===== src/rtl/ula_multiciclo.sv =====
// Multi-cycle ALU: one-cycle add/sub/logic, iterative shift-add multiply and
// restoring divide/remainder, with a start/busy/done handshake and status flags.
module ula_multiciclo #(
  parameter int unsigned WIDTH = 8
) (
  input  logic             clock,
  input  logic             reset_n,
  input  logic             start,
  input  logic [WIDTH-1:0] A,
  input  logic [WIDTH-1:0] B,
  input  logic [2:0]       ULAOp,
  output logic             busy,
  output logic             done,
  output logic [WIDTH-1:0] result,
  output logic             zero,
  output logic             carry,
  output logic             overflow,
  output logic             div_by_zero
);

  localparam int unsigned CW   = $clog2(WIDTH);
  localparam int unsigned PW   = 2 * WIDTH;
  localparam logic [CW-1:0] LAST = CW'(WIDTH - 1);

  localparam logic [2:0] OP_ADD = 3'd0;
  localparam logic [2:0] OP_SUB = 3'd1;
  localparam logic [2:0] OP_MUL = 3'd2;
  localparam logic [2:0] OP_AND = 3'd3;
  localparam logic [2:0] OP_OR  = 3'd4;
  localparam logic [2:0] OP_XOR = 3'd5;
  localparam logic [2:0] OP_DIV = 3'd6;

  typedef enum logic [0:0] {IDLE, CALC} state_t;

  state_t           state_q, state_d;
  logic [2:0]       op_q, op_d;
  logic [CW-1:0]    cnt_q, cnt_d;
  logic [PW-1:0]    prod_q, prod_d;
  logic [PW-1:0]    mcand_q, mcand_d;
  logic [WIDTH-1:0] mplier_q, mplier_d;
  logic [WIDTH-1:0] quo_q, quo_d;
  logic [WIDTH-1:0] rem_q, rem_d;
  logic [WIDTH-1:0] dvs_q, dvs_d;
  logic             busy_d, done_d, zero_d, carry_d, overflow_d, dbz_d;
  logic [WIDTH-1:0] result_d;

  logic [WIDTH:0]   sum, diff, rtrial;
  logic [PW-1:0]    prod_step;
  logic [WIDTH-1:0] rem_step, quo_step;
  logic             fits;

  // One-cycle arithmetic and one iteration step of each iterative algorithm
  always_comb begin
    sum       = {1'b0, A} + {1'b0, B};
    diff      = {1'b0, A} - {1'b0, B};
    prod_step = prod_q + (mplier_q[0] ? mcand_q : '0);
    rtrial    = {rem_q, quo_q[WIDTH-1]};
    fits      = (rtrial >= {1'b0, dvs_q});
    rem_step  = fits ? WIDTH'(rtrial - {1'b0, dvs_q}) : rtrial[WIDTH-1:0];
    quo_step  = {quo_q[WIDTH-2:0], fits};
  end

  // Next-state and registered-output logic
  always_comb begin
    state_d    = state_q;
    op_d       = op_q;
    cnt_d      = cnt_q;
    prod_d     = prod_q;
    mcand_d    = mcand_q;
    mplier_d   = mplier_q;
    quo_d      = quo_q;
    rem_d      = rem_q;
    dvs_d      = dvs_q;
    busy_d     = busy;
    done_d     = 1'b0;
    result_d   = result;
    zero_d     = zero;
    carry_d    = carry;
    overflow_d = overflow;
    dbz_d      = div_by_zero;

    case (state_q)
      IDLE: begin
        if (start) begin
          carry_d    = 1'b0;
          overflow_d = 1'b0;
          dbz_d      = 1'b0;
          case (ULAOp)
            OP_ADD: begin
              result_d   = sum[WIDTH-1:0];
              carry_d    = sum[WIDTH];
              overflow_d = (A[WIDTH-1] == B[WIDTH-1]) && (sum[WIDTH-1] != A[WIDTH-1]);
              done_d     = 1'b1;
            end
            OP_SUB: begin
              result_d   = diff[WIDTH-1:0];
              carry_d    = diff[WIDTH];
              overflow_d = (A[WIDTH-1] != B[WIDTH-1]) && (diff[WIDTH-1] != A[WIDTH-1]);
              done_d     = 1'b1;
            end
            OP_AND: begin
              result_d = A & B;
              done_d   = 1'b1;
            end
            OP_OR: begin
              result_d = A | B;
              done_d   = 1'b1;
            end
            OP_XOR: begin
              result_d = A ^ B;
              done_d   = 1'b1;
            end
            default: begin
              // mul, div, rem: flags keep their old values until completion
              carry_d    = carry;
              overflow_d = overflow;
              dbz_d      = div_by_zero;
              op_d       = ULAOp;
              cnt_d      = '0;
              prod_d     = '0;
              mcand_d    = {{WIDTH{1'b0}}, A};
              mplier_d   = B;
              quo_d      = A;
              rem_d      = '0;
              dvs_d      = B;
              busy_d     = 1'b1;
              state_d    = CALC;
            end
          endcase
        end
      end

      CALC: begin
        cnt_d = cnt_q + CW'(1);
        if (op_q == OP_MUL) begin
          prod_d   = prod_step;
          mcand_d  = mcand_q << 1;
          mplier_d = mplier_q >> 1;
        end else begin
          quo_d = quo_step;
          rem_d = rem_step;
        end
        if (cnt_q == LAST) begin
          state_d    = IDLE;
          busy_d     = 1'b0;
          done_d     = 1'b1;
          overflow_d = 1'b0;
          if (op_q == OP_MUL) begin
            result_d = prod_step[WIDTH-1:0];
            carry_d  = |prod_step[PW-1:WIDTH];
            dbz_d    = 1'b0;
          end else begin
            // B = 0 falls out of the algorithm: quotient all ones, remainder A
            result_d = (op_q == OP_DIV) ? quo_step : rem_step;
            carry_d  = 1'b0;
            dbz_d    = (dvs_q == '0);
          end
        end
      end

      default: state_d = IDLE;
    endcase

    if (done_d) zero_d = (result_d == '0);
  end

  always_ff @(posedge clock) begin
    if (!reset_n) begin
      state_q     <= IDLE;
      op_q        <= '0;
      cnt_q       <= '0;
      prod_q      <= '0;
      mcand_q     <= '0;
      mplier_q    <= '0;
      quo_q       <= '0;
      rem_q       <= '0;
      dvs_q       <= '0;
      busy        <= 1'b0;
      done        <= 1'b0;
      result      <= '0;
      zero        <= 1'b1;
      carry       <= 1'b0;
      overflow    <= 1'b0;
      div_by_zero <= 1'b0;
    end else begin
      state_q     <= state_d;
      op_q        <= op_d;
      cnt_q       <= cnt_d;
      prod_q      <= prod_d;
      mcand_q     <= mcand_d;
      mplier_q    <= mplier_d;
      quo_q       <= quo_d;
      rem_q       <= rem_d;
      dvs_q       <= dvs_d;
      busy        <= busy_d;
      done        <= done_d;
      result      <= result_d;
      zero        <= zero_d;
      carry       <= carry_d;
      overflow    <= overflow_d;
      div_by_zero <= dbz_d;
    end
  end

endmodule


===== config.mk =====
export PLATFORM = asap7
export DESIGN_NAME = ula_multiciclo
export DESIGN_NICKNAME = d
export VERILOG_FILES = /design/src/rtl/ula_multiciclo.sv
export SDC_FILE = /design/constraint.sdc
export NUM_CORES = 1
export LEC_CHECK = 0
export BUFFER_PORTS_ARGS = -buffer_cell BUFx2_ASAP7_75t_R
export CAP_MARGIN = 20
export CORE_ASPECT_RATIO = 1.1
export CORE_MARGIN = 2
export CORE_UTILIZATION = 40
export CORNER = TC
export CTS_CLUSTER_SIZE = 10
export DETAILED_ROUTE_END_ITERATION = 6
export GPL_TIMING_DRIVEN = 0
export HOLD_SLACK_MARGIN = 3.0
export MAX_ROUTING_LAYER = M5
export PLACE_DENSITY = 0.58
export SLEW_MARGIN = 20
export SYNTH_ARGS = -nofsm -noshare
export SYNTH_HDL_FRONTEND = slang
export SYNTH_SLANG_ARGS = --single-unit
export TNS_END_PERCENT = 100

===== constraint.sdc =====
# times in ps, capacitances in fF
create_clock -name clock -period 1460 [get_ports clock]
set_input_delay 292 -clock clock [delete_from_list [all_inputs] [get_ports clock]]
set_output_delay 292 -clock clock [all_outputs]
set_load 1 [all_outputs]

# After elaboration in Yosys (flattened, before gate mapping)
# Index checks and enable logic that the tools add are counted.
# word_totals
ff_bits	85
inputBits	22
output_inout_bits	14
word_cells	116
# op_classes
add_sub_neg	5
magnitude_cmp	1
n_eq_ne	18
muxes	56
n_bitwise	5
n_reduce_logical	15
# op_table
op	n
$mux 16	7
$mux 8	14
$pmux 16 s2	2
$pmux 8 s2	4
$pmux 8 s5	1
$reduce_and 3->1	6
$mux 1	17
$add 16x16->16	1
$logic_not 8->1	2
$eq 3x3->1 const B	4
$pmux 1 s2	6
$add 8x8->9	1
$ge 9x8->1	1
$sub 8x8->9	1
$and 8x8->8	1
$ne 2x2->1 const B	4
$or 8x8->8	1
$reduce_or 8->1	1
$sub 8x8->8	1
$xor 8x8->8	1
$eq 3x2->1 const B	2
$mux 3	2
$pmux 1 s3	2
$pmux 3 s2	1
12 further kinds	17

# Depth between registers and ports, before layout
# Gate-level depths: netlist of run 1.
# logic_depth
depth_word	7
depth_mapped	17
depth_no_buf	17

# Worst setup path after synthesis of run 1
# Ideal clock, no wire load.
# synth_timing
path_type	input to register
startpoint	in B[0]
endpoint	reg zero
setup_ps	19.9
t_arrival_ps	728.2
t_required_ps	1440.1
setup_slack_ps	712.0
path_stages	16
path_buffers	1
path_cell_list	BUFx2 -> AND2x2 -> FAx1 -> MAJx2 -> MAJx2 -> MAJx2 -> MAJx2 -> FAx1 -> INVx1 -> AO21x1 -> AO32x1 -> AO21x1 -> AO32x1 -> AOI211x1 -> AND4x1 -> AO31x2
# synth_via
elab_chain_cells	5
word_cells_on_any_way	9
# synth_lines
item	line_no	text
start: declaration	10	input logic [WIDTH-1:0] B,
$sub 8x8->9, or another cell as far along	55	diff = {1'b0, A} - {1'b0, B};
$pmux 8 s5 (*)	88	case (ULAOp)
$mux 8 (*)	84	if (start) begin
$pmux 8 s2 (*)	82	case (state_q)
$logic_not 8->1 (*)	164	if (done_d) zero_d = (result_d == '0);
end signal: assignment	198	zero <= zero_d;
end: declaration	15	output logic zero,
# Every way passes the cells marked *; elsewhere a longest branch is shown, timed or not.
# A chain may end at the register's enable or synchronous reset.

# Final worst setup path of run 1
# layout_timing
startpoint	in A[0]
endpoint	reg zero
# layout_via
elab_chain_cells	5
word_cells_on_any_way	9
# layout_lines
item	line_no	text
start: declaration	9	input logic [WIDTH-1:0] A,
$sub 8x8->9, or another cell as far along	55	
$pmux 8 s5 (*)	88	
$mux 8 (*)	84	
$pmux 8 s2 (*)	82	
$logic_not 8->1 (*)	164	
# Marks and branches as above.

==> results of run 1 <==
-- metal layers --
metal	part of all wire, %	wire, um	GRT usage (%)	vias up
M7	0	0	-	-
M6	0	0	-	0
M5	1.4	39	1.498	0
M4	6.1	163	1.261	34
M3	51	1383	16.88	392
M2	41	1105	17.70	4559
M1	-	-	-	3150
-- power by group --
| group | switching (mW) | internal (mW) | total [mW] | leakage, nW |
|---|---|---|---|---|
| registers | 0.00350 | 0.0731 | 0.0767 | 18.9 |
| clock network | 0.0266 | 0.0174 | 0.0440 | 2.02 |
| logic | 0.0308 | 0.0265 | 0.0574 | 78.8 |
| total | 0.0608 | 0.117 | 0.178 | 99.7 |
-- synth_stat cells, types with 28 or more instances --
master,n
DFFHQNx1,85
INVx1,82
AND2x2,66
BUFx2,60
AO21x1,52
NOR2x1,52
NAND2x1,51
OR3x1,50
OA211x2,46
OA21x2,39
XNOR2x2,38
AO32x1,28
OR2x2,28
-- registers in the layout (all words and copies together) (netlist names) --
signal / cells
mcand_q: 16
prod_q: 16
dvs_q: 8
mplier_q: 8
quo_q: 8
rem_q: 8
result: 8
cnt_q: 3
op_q: 3
busy: 1
carry: 1
div_by_zero: 1
done: 1
overflow: 1
state_q: 1
zero: 1
-- final cells by class --
| class | instances | area [um2] | share of cell area, % |
|---|---|---|---|
| sequential | 85 | 24.79 | 22.14 |
| tap | 124 | 3.616 | 3.230 |
| clock buffer | 12 | 1.312 | 1.172 |
| buffer | 65 | 4.870 | 4.350 |
| timing repair buffer | 27 | 1.968 | 1.758 |
| inverter | 83 | 3.645 | 3.256 |
| clock inverter | 4 | 0.3645 | 0.3256 |
| multi-input combinational | 642 | 71.40 | 63.77 |
-- placed cells by master, fill, tap and decap left out, drive strengths merged, types with 28 or more instances in the layout --
master  synthesis  final
OA21           39     39
AND2           66     66
NAND2          51     51
OR3            50     50
INV            83     87
BUF            65    104
OR2            28     28
AO21           52     52
AO32           28     28
XNOR2          38     38
OA211          46     46
DFFHQN         85     85
NOR2           52     52
-- worst max-delay path, cell delays in order --
cell and delay [ps]:
BUFx2 23, INVx1 27, AND2x2 30, FAx1 30
MAJx2 39, MAJx2 32, MAJx2 30, MAJx2 29
FAx1 54, INVx1 30, OR3x1 34, OA21x2 18
OA21x2 24, OA21x2 23, OA21x2 24, AO21x1 28
AND4x1 25, AO31x2 21
-- worst max path at each step --
stage | from | depth (start not counted) | slack [ps] | to
global placement | A[0] | 18 | 640 | zero
detailed placement | A[0] | 18 | 640 | zero
floorplan | B[0] | 16 | 712 | zero
CTS | A[0] | 18 | 713 | zero
finish | A[0] | 18 | 708 | zero
global route | A[0] | 18 | 701 | zero
-- cells by family (layout without fill, tap and decap cells) --
| kind of cell | after synthesis | after routing | synth area share, % |
|---|---|---|---|
| flops | 85 | 85 | 23.67 |
| compound gates | 267 | 267 | 31.10 |
| buf+inv | 148 | 191 | 8.133 |
| fa+ha+maj | 24 | 24 | 3.635 |
| xor+xnor | 46 | 46 | 7.046 |
| simple gates | 305 | 305 | 26.42 |
==> results.py, run 1 <==
metrics = {
    "status": {
        "outcome": "finished clean",
    },
    "cts": {
        "cts_htree_levels": 3,
        "path_clk_slew_ps": 30,
        "ctsResizeCount": 0,
        "clock_path_buffers": 2,
        "cts_tree": "done",
        "ctsHoldBuffers": 0,
        "cts_buffers": 9,
        "clock-sinks": 85,
        "cts_setup_buffers": 0,
        "cts_root_buffer": "BUFx4",
        "clk_latency_ps": 68,
    },
    "floorplan": {
        "die_y_um": 20.97,
        "initial_utilization_pct": 40.78,
        "die_area_um2": 407.3,
        "core_area_um2": 256.7,
        "die_w_um": 19.43,
        "io_pins": 36,
        "rows": 62,
    },
    "layout": {
        "design_area_um2": 112.0,
        "post_layout_nonfiller_instances": 1042,
        "layout-drive-gt1-share_pct": 39.76,
        "n_antenna_cell": 0,
        "fin_nets": 944,
        "fillers": 1388,
        "fin_util_pct": 43.61,
        "syn2layout_area_growth_pct": 6.935,
    },
    "worst_hold_path": {
        "hold_class": "reg2reg",
        "min_from": "mplier_q[2]",
        "worstHoldEndpoint": "mplier_q[2]",
        "min_path_cells": 1,
    },
    "placed_design": {
        "globalplace.congestion": 0.6167,
        "dp_hpwl_um": 2063,
        "dp_slack_ps": 640.4,
        "placed_cell_area_um2": 110.3,
        "dpl.cell_count": 1026,
        "io_buffers": 27,
    },
    "yosys": {
        "syn_area_um2": 104.7,
        "netlist.area_leader.share_pct": 23.67,
        "synth_flop_cell": "DFFHQNx1",
        "syn_avg_cell_area_um2": 0.1197,
        "post_synth_num_cell_types": 40,
        "ys_ff_latch": 85,
        "ys_seq_area_share_pct": 23.67,
        "yosysTopAreaCell": "DFFHQNx1",
        "yosys_warnings": 1,
        "yosys-top-cells-area": "DFFHQNx1, XNOR2x2, AND2x2, OA211x2, AO21x1",
        "syn_inst": 875,
        "synthesis.nets": 906,
        "async_flop_share_pct": 0,
    },
    "sta": {
        "fmax_ghz": 1.330,
        "slew_headroom_pct": 67.36,
        "finalHoldViolations": 0,
        "finalSetupViolations": 0,
        "rsz0062_at_grt": "false",
        "worst_slack_ps": 708.1,
        "finalMaxSlewViolations": 0,
        "tns_ps": 0,
        "fin_skew_ps": 6.529,
        "worst_pin_slew_ps": 104.4,
        "holdWs_ps": 57.43,
        "fin_crit_sh_pct": 51.50,
        "period_needed_ps": 751.9,
    },
    "drt": {
        "vias_per_cell": 7.807,
        "ant_nets": 0,
        "wire_per_inst_um": 2.583,
        "drt_iter0_drc": 183,
        "vias": 8135,
        "first_pass_iters": 4,
        "drc": 0,
        "wl_um": 2691,
    },
    "critical_path": {
        "reg2reg_to": "carry",
        "cp.required_ps": 1525,
        "critPathMaxFanout": 5,
        "r2r_setup_slack_ps": 945,
        "start_kind": "input port",
        "end_kind": "flip-flop",
        "r2r-start": "mplier_q[0]",
        "r2r_cells": 13,
        "worstPathArrival_ps": 817,
        "critPathKind": "in2reg",
    },
    "pwr": {
        "powerDensity_nw_per_um2": 1590,
        "power_mw": 0.1780,
        "power_leakage_nw": 99.72,
        "ir_worst_vdd_mv": 0.4379,
    },
    "global_route": {
        "grt_pass1_vias": 7335,
        "gr-total-overflow": 0,
        "grt_start_max_net_pins": 15,
        "track_usage_pct": 10.13,
        "grt_first_pass_wirelength_um": 4024,
    },
    "run": {
        "drv_cap": 0,
    },
}
(Power assumes the default switching activity.)
==> run 2, diff against run 1 <==
--- a/config.mk
+++ b/config.mk
@@ -5,6 +5,7 @@
 export SDC_FILE = /design/constraint.sdc
 export NUM_CORES = 1
 export LEC_CHECK = 0
+export ABC_AREA = 1
 export BUFFER_PORTS_ARGS = -buffer_cell BUFx2_ASAP7_75t_R
 export CAP_MARGIN = 20
 export CORE_ASPECT_RATIO = 1.1
@@ -16,7 +17,7 @@
 export GPL_TIMING_DRIVEN = 0
 export HOLD_SLACK_MARGIN = 3.0
 export MAX_ROUTING_LAYER = M5
-export PLACE_DENSITY = 0.58
+export PLACE_DENSITY = 0.6
 export SLEW_MARGIN = 20
 export SYNTH_ARGS = -nofsm -noshare
 export SYNTH_HDL_FRONTEND = slang
==> constraint.sdc (replaced) <==
# times in ps, capacitances in fF
create_clock -name clock -period 655 [get_ports clock]
set_input_delay 131 -clock clock [delete_from_list [all_inputs] [get_ports clock]]
set_output_delay 131 -clock clock [all_outputs]
set_load 1 [all_outputs]
==> results.py, run 2 <==
metrics = {
    "status": {
        "outcome": "finished clean",
    },
    "layout": {
        "layout_common_cells": "INVx1, DFFHQNx1, NOR2x1",
        "fillers": 1366,
        "biggestRegsByFlops": "mcand_q (16), prod_q (16)",
        "fin_nets": 968,
        "fin_util_pct": 44.27,
        "layout-drive-gt1-share_pct": 29.83,
        "n_antenna_cell": 0,
        "syn2layout_area_growth_pct": 8.936,
        "layout_commonest_cell": "INVx1",
        "design_area_um2": 109.8,
    },
    "critical_path": {
        "crit_end": "zero",
        "r2r-start": "mplier_q[0]",
        "cp.required_ps": 707,
        "reg2reg_to": "carry",
        "r2r_setup_slack_ps": 213,
        "end_kind": "flip-flop",
        "critPathMaxFanout": 6,
        "r2r_cells": 17,
        "setup.worst_path.start": "B[2]",
        "start_kind": "input port",
        "critPathKind": "in2reg",
        "worstPathArrival_ps": 541,
    },
    "floorplan": {
        "rows": 61,
        "core_area_um2": 248.1,
        "die_w_um": 19.14,
        "die_area_um2": 395.2,
        "initial_utilization_pct": 40.64,
        "io_pins": 36,
        "die_y_um": 20.65,
    },
    "pwr": {
        "power_switching_mw": 0.1603,
        "swShare_pct": 33.30,
        "combPwrFrac_pct": 33.7,
        "powerDensity_nw_per_um2": 4383,
        "p_clk_share_pct": 30.8,
        "power_mw": 0.4815,
        "ir_worst_vdd_mv": 1.610,
        "seqPwrFrac_pct": 35.5,
        "power_leakage_nw": 98.85,
        "p_int_mw": 0.3211,
    },
    "drt": {
        "drt_iter0_drc": 134,
        "first_pass_iters": 3,
        "vias_per_cell": 6.976,
        "ant_nets": 0,
        "vias": 7422,
        "wire_per_inst_um": 2.238,
        "wl_um": 2381,
        "drc": 0,
    },
    "cts": {
        "cts_root_buffer": "BUFx4",
        "clock_path_buffers": 2,
        "cts_tree": "done",
        "clk_latency_ps": 67,
        "ctsHoldBuffers": 0,
        "ctsResizeCount": 0,
        "cts_setup_buffers": 0,
        "clock-sinks": 85,
        "path_clk_slew_ps": 31,
        "cts_htree_levels": 3,
        "cts_buffers": 9,
    },
    "yosys": {
        "synthesis.nets": 923,
        "syn_area_um2": 100.8,
        "yosysTopAreaCell": "DFFHQNx1",
        "syn_avg_cell_area_um2": 0.1130,
        "yosys-top-cells-area": "DFFHQNx1, NOR2x1, INVx1, NAND2x1, AOI21x1",
        "netlist.area_leader.share_pct": 24.58,
        "ys_ff_latch": 85,
        "yosys_warnings": 1,
        "syn_inst": 892,
        "ys_seq_area_share_pct": 24.58,
        "yosysMostFrequentCell": "INVx1",
        "post_synth_num_cell_types": 41,
        "async_flop_share_pct": 0,
        "synth_flop_cell": "DFFHQNx1",
        "ys_top_cells_by_count": "INVx1, DFFHQNx1, NOR2x1",
    },
    "global_route": {
        "gr-total-overflow": 0,
        "grt_first_pass_wirelength_um": 3611,
        "grt_start_max_net_pins": 16,
        "track_usage_pct": 9.371,
        "grt_pass1_vias": 6729,
    },
    "worst_hold_path": {
        "hold_class": "reg2reg",
    },
    "run": {
        "drv_cap": 0,
    },
    "sta": {
        "finalMaxSlewViolations": 0,
        "period_needed_ps": 489.2,
        "finalSetupViolations": 0,
        "finalHoldViolations": 0,
        "holdWs_ps": 61.15,
        "fmax_ghz": 2.044,
        "fin_crit_sh_pct": 74.69,
        "rsz0062_at_grt": "false",
        "fin_skew_ps": 5.404,
        "slew_headroom_pct": 72.97,
        "tns_ps": 0,
        "worst_pin_slew_ps": 86.48,
    },
    "placed_design": {
        "io_buffers": 34,
        "placed_cell_area_um2": 106.9,
        "dp_hpwl_um": 1947,
        "globalplace.congestion": 0.6188,
    },
}
## run 2: cell types whose count changed in the layout (fill, tap and decap cells not counted), sizes merged, moves of 23 or more
cell,delta
INV,+75
NOR2,+33
AOI21,+36
OR3,-33
OR2,-23
NAND2,+29
OAI21,+29
XNOR2,-32
## run 2: worst max-delay path, stage by stage
cell	delay [ps]
BUFx2	27
NOR2x1	28
NOR2x1	29
INVx1	23
AOI21x1	15
MAJx2	33
NOR2x1	15
AO21x1	19
AO21x1	23
FAx1	52
NOR2x1	18
OR3x1	30
AO21x1	26
AOI21x1	15
NAND2x1	14
NOR2x1	14
NAND3x1	12
OAI21x1	13
## run 2: through the flow
step | cells | setup slack [ps]
global placement | 1048 | 94.44
CTS | 1064 | 166.9
finish | 1064 | 165.8
floorplan | 892 | 164.2
global route | 1064 | 152.9
detailed placement | 1048 | 94.26
## run 2: area by class of cell
class                           instances  area [um2]  area share, %
Tap cell                              122       3.558          3.239
Sequential cell                        85       24.79          22.56
Clock inverter                          2      0.2333         0.2124
Buffer                                 34       2.916          2.655
Clock buffer                           14       2.741          2.495
Inverter                              160       7.159          6.517
Timing Repair Buffer                   34       2.479          2.256
Multi-Input combinational cell        613       65.97          60.06
## run 2: power groups by stage
stage	Combinational [mW]	Clock [mW]	Sequential, mW
4_1_cts	0.163	0.149	0.171
6_report	0.162	0.148	0.171
3_5_place_dp	0.162	0	0.178
3_3_place_gp	0.162	0	0.178
5_1_grt	0.170	0.153	0.172
2_1_floorplan	0.138	0	0.177
## run 2: how the worst min path moves through the flow
stage | startpoint | to | slack [ps] | cells past startpoint
2_1_floorplan | cnt_q[0] | cnt_q[0] | 61 | 1
3_3_place_gp | cnt_q[0] | cnt_q[0] | 62 | 1
3_5_place_dp | cnt_q[0] | cnt_q[0] | 62 | 1
4_1_cts | cnt_q[0] | cnt_q[0] | 61 | 1
5_1_grt | cnt_q[0] | cnt_q[0] | 63 | 1
6_report | cnt_q[0] | cnt_q[0] | 61 | 1
## run 2: cells by family after synthesis
logic type | after synthesis | synth area share, %
XOR/XNOR | 29 | 4.612
AND/OR/NAND/NOR | 288 | 26.68
AO/OA/AOI/OAI | 283 | 31.80
flip-flops | 85 | 24.58
buffers and inverters | 194 | 9.991
adder cells (fa/ha/maj) | 13 | 2.342
## run 2: metal layers
metal,wire [um],global-route usage [%]
M7,0,-
M6,0,-
M5,50,1.498
M4,147,1.173
M3,1187,15.04
M2,995,16.97
==> run 3, diff against run 2 <==
--- a/config.mk
+++ b/config.mk
@@ -5,7 +5,7 @@
 export SDC_FILE = /design/constraint.sdc
 export NUM_CORES = 1
 export LEC_CHECK = 0
-export ABC_AREA = 1
+export ABC_AREA = 0
 export BUFFER_PORTS_ARGS = -buffer_cell BUFx2_ASAP7_75t_R
 export CAP_MARGIN = 20
 export CORE_ASPECT_RATIO = 1.1
==> constraint.sdc (replaced) <==
# times in ps, capacitances in fF
create_clock -name clock -period 430 [get_ports clock]
set_input_delay 86 -clock clock [delete_from_list [all_inputs] [get_ports clock]]
set_output_delay 86 -clock clock [all_outputs]
set_load 1 [all_outputs]
==> results.py, run 3 (synthesized netlist as in run 1, its figures left out) <==
metrics = {
    "status": {
        "outcome": "complete, but fails checks",
        "violations": "setup timing",
    },
    "global_route": {
        "track_usage_pct": 10.32,
        "gr-total-overflow": 0,
        "grt_start_max_net_pins": 15,
        "grt_first_pass_wirelength_um": 4104,
        "grt_pass1_vias": 7469,
    },
    "drt": {
        "routed-wl-m4_um": 189,
        "wl_um": 2719,
        "drt_iter0_drc": 231,
        "wire_per_inst_um": 2.543,
        "ant_nets": 0,
        "m2_length_um": 1087,
        "first_pass_iters": 4,
        "dr_wl_m3_um": 1408,
        "vias_per_cell": 7.711,
        "drc": 0,
        "vias": 8243,
    },
    "floorplan": {
        "core_area_um2": 256.7,
        "die_w_um": 19.43,
        "die_area_um2": 407.3,
        "die_y_um": 20.97,
        "io_pins": 36,
        "rows": 62,
        "initial_utilization_pct": 40.78,
    },
    "pwr": {
        "p_int_mw": 0.4375,
        "power_switching_mw": 0.2074,
        "p_clk_share_pct": 27.9,
        "seqPwrFrac_pct": 40.3,
        "ir_worst_vdd_mv": 1.884,
        "swShare_pct": 32.16,
        "powerDensity_nw_per_um2": 5570,
        "combPwrFrac_pct": 31.7,
        "power_leakage_nw": 107.0,
    },
    "cts": {
        "cts_buffers": 9,
        "cts_root_buffer": "BUFx4",
        "clock-sinks": 85,
        "cts_htree_levels": 3,
        "path_clk_slew_ps": 25,
        "clk_latency_ps": 68,
        "ctsHoldBuffers": 0,
        "cts_tree": "done",
        "clock_path_buffers": 2,
    },
    "placed_design": {
        "io_buffers": 27,
        "dpl.cell_count": 1026,
        "globalplace.congestion": 0.6296,
        "placed_cell_area_um2": 110.8,
        "dp_hpwl_um": 2080,
    },
    "critical_path": {
        "end_kind": "flip-flop",
        "path_common_cell": "MAJx2",
        "crit_slowest_cell": "FAx1",
        "r2r_setup_slack_ps": -16,
        "cp.required_ps": 485,
        "critPathKind": "in2reg",
        "critPathMaxFanout": 3,
        "start_kind": "input port",
        "crit_chain": "BUFx12f, INVx5, AND2x4, FAx1, MAJx2, MAJx2, MAJx2, MAJx2, FAx1, INVx1, AO21x1, AO32x1, AO21x1, AO32x1, AOI211x1, AND4x1, AO31x2",
        "slowest_delay_ps": 49,
        "worstPathArrival_ps": 522,
    },
    "layout": {
        "layout-drive-gt1-share_pct": 42.54,
        "design_area_um2": 115.8,
        "fin_nets": 971,
        "layout_commonest_cell": "DFFHQNx1",
        "post_layout_nonfiller_instances": 1069,
        "biggestRegsByFlops": "mcand_q (16), prod_q (16)",
        "fillers": 1408,
        "layout_common_cells": "DFFHQNx1, BUFx2, INVx1",
        "syn2layout_area_growth_pct": 10.61,
        "n_antenna_cell": 0,
    },
    "sta": {
        "finalMaxSlewViolations": 0,
        "worst_slack_ps": -36.66,
        "period_needed_ps": 466.7,
        "slew_headroom_pct": 72.30,
        "rsz0062_at_grt": "true",
        "fin_crit_sh_pct": 108.5,
        "fin_skew_ps": 5.343,
        "fmax_ghz": 2.143,
        "tns_ps": -70.61,
        "worst_pin_slew_ps": 88.64,
        "holdWs_ps": 51.02,
        "finalHoldViolations": 0,
        "finalSetupViolations": 4,
    },
    "worst_hold_path": {
        "hold_class": "in2reg",
    },
    "run": {
        "drv_cap": 0,
    },
}
==> run 3: path summary, 6_finish.rpt <==
path / from / end / cells past startpoint
max reg2reg: dvs_q[1] / zero / 12
max: A[0] / zero / 17
min: B[0] / dvs_q[0] / 2
min reg2reg: mplier_q[3] / mplier_q[3] / 1
==> run 3: stage by stage <==
step	setup slack [ps]	util [%]	power, mW
final	-36.66	45.11	0.6451
after global routing	-41.47	45.11	0.6623
after CTS	-38.87	44.95	0.6452
after detailed placement	-174.7	43.16	0.4654
after global placement	-175.0	43.16	0.4654
after floorplan	-102.2	-	0.4324
==> run 3: per-layer routing <==
metal | GRT usage, % | up-vias | part of all wire, %
M3 | 17.37 | 361 | 52
M1 | - | 3204 | -
M7 | - | - | 0
M5 | 1.409 | 0 | 1.2
M4 | 1.544 | 28 | 7.0
M2 | 17.71 | 4650 | 40
M6 | - | 0 | 0
==> run 3: area by class of cell <==
type / instances / area (um2) / share of cell area, %
Multi-Input combinational cell: 642 / 71.59 / 61.82
Sequential cell: 85 / 24.82 / 21.43
Buffer: 62 / 4.913 / 4.243
Timing Repair Buffer: 57 / 4.870 / 4.205
Inverter: 83 / 3.805 / 3.286
Tap cell: 124 / 3.616 / 3.122
Clock buffer: 14 / 1.997 / 1.725
Clock inverter: 2 / 0.2041 / 0.1763
==> run 3: worst max-delay path, delay by kind of cell <==
kind                       cells  cell delay, ps
and+or+nand+nor                2              55
AOI/OAI and AO/OA              6             151
buffers and inverters          3              32
adders and majority gates      6             195
==> run 3: timing repair <==
action	CTS	global route
endpoints found under the setup margin	8	6
setup buffers	22	8
gates resized for setup	22	1
pin swaps	20	16
==> run 3: power by group through the flow <==
stage                     clock network (mW)  logic, mW  registers (mW)
after floorplan                            0      0.164           0.268
after global placement                     0      0.195           0.270
after detailed placement                   0      0.195           0.270
after CTS                              0.182      0.203           0.260
after global routing                   0.189      0.213           0.261
final                                  0.180      0.205           0.260
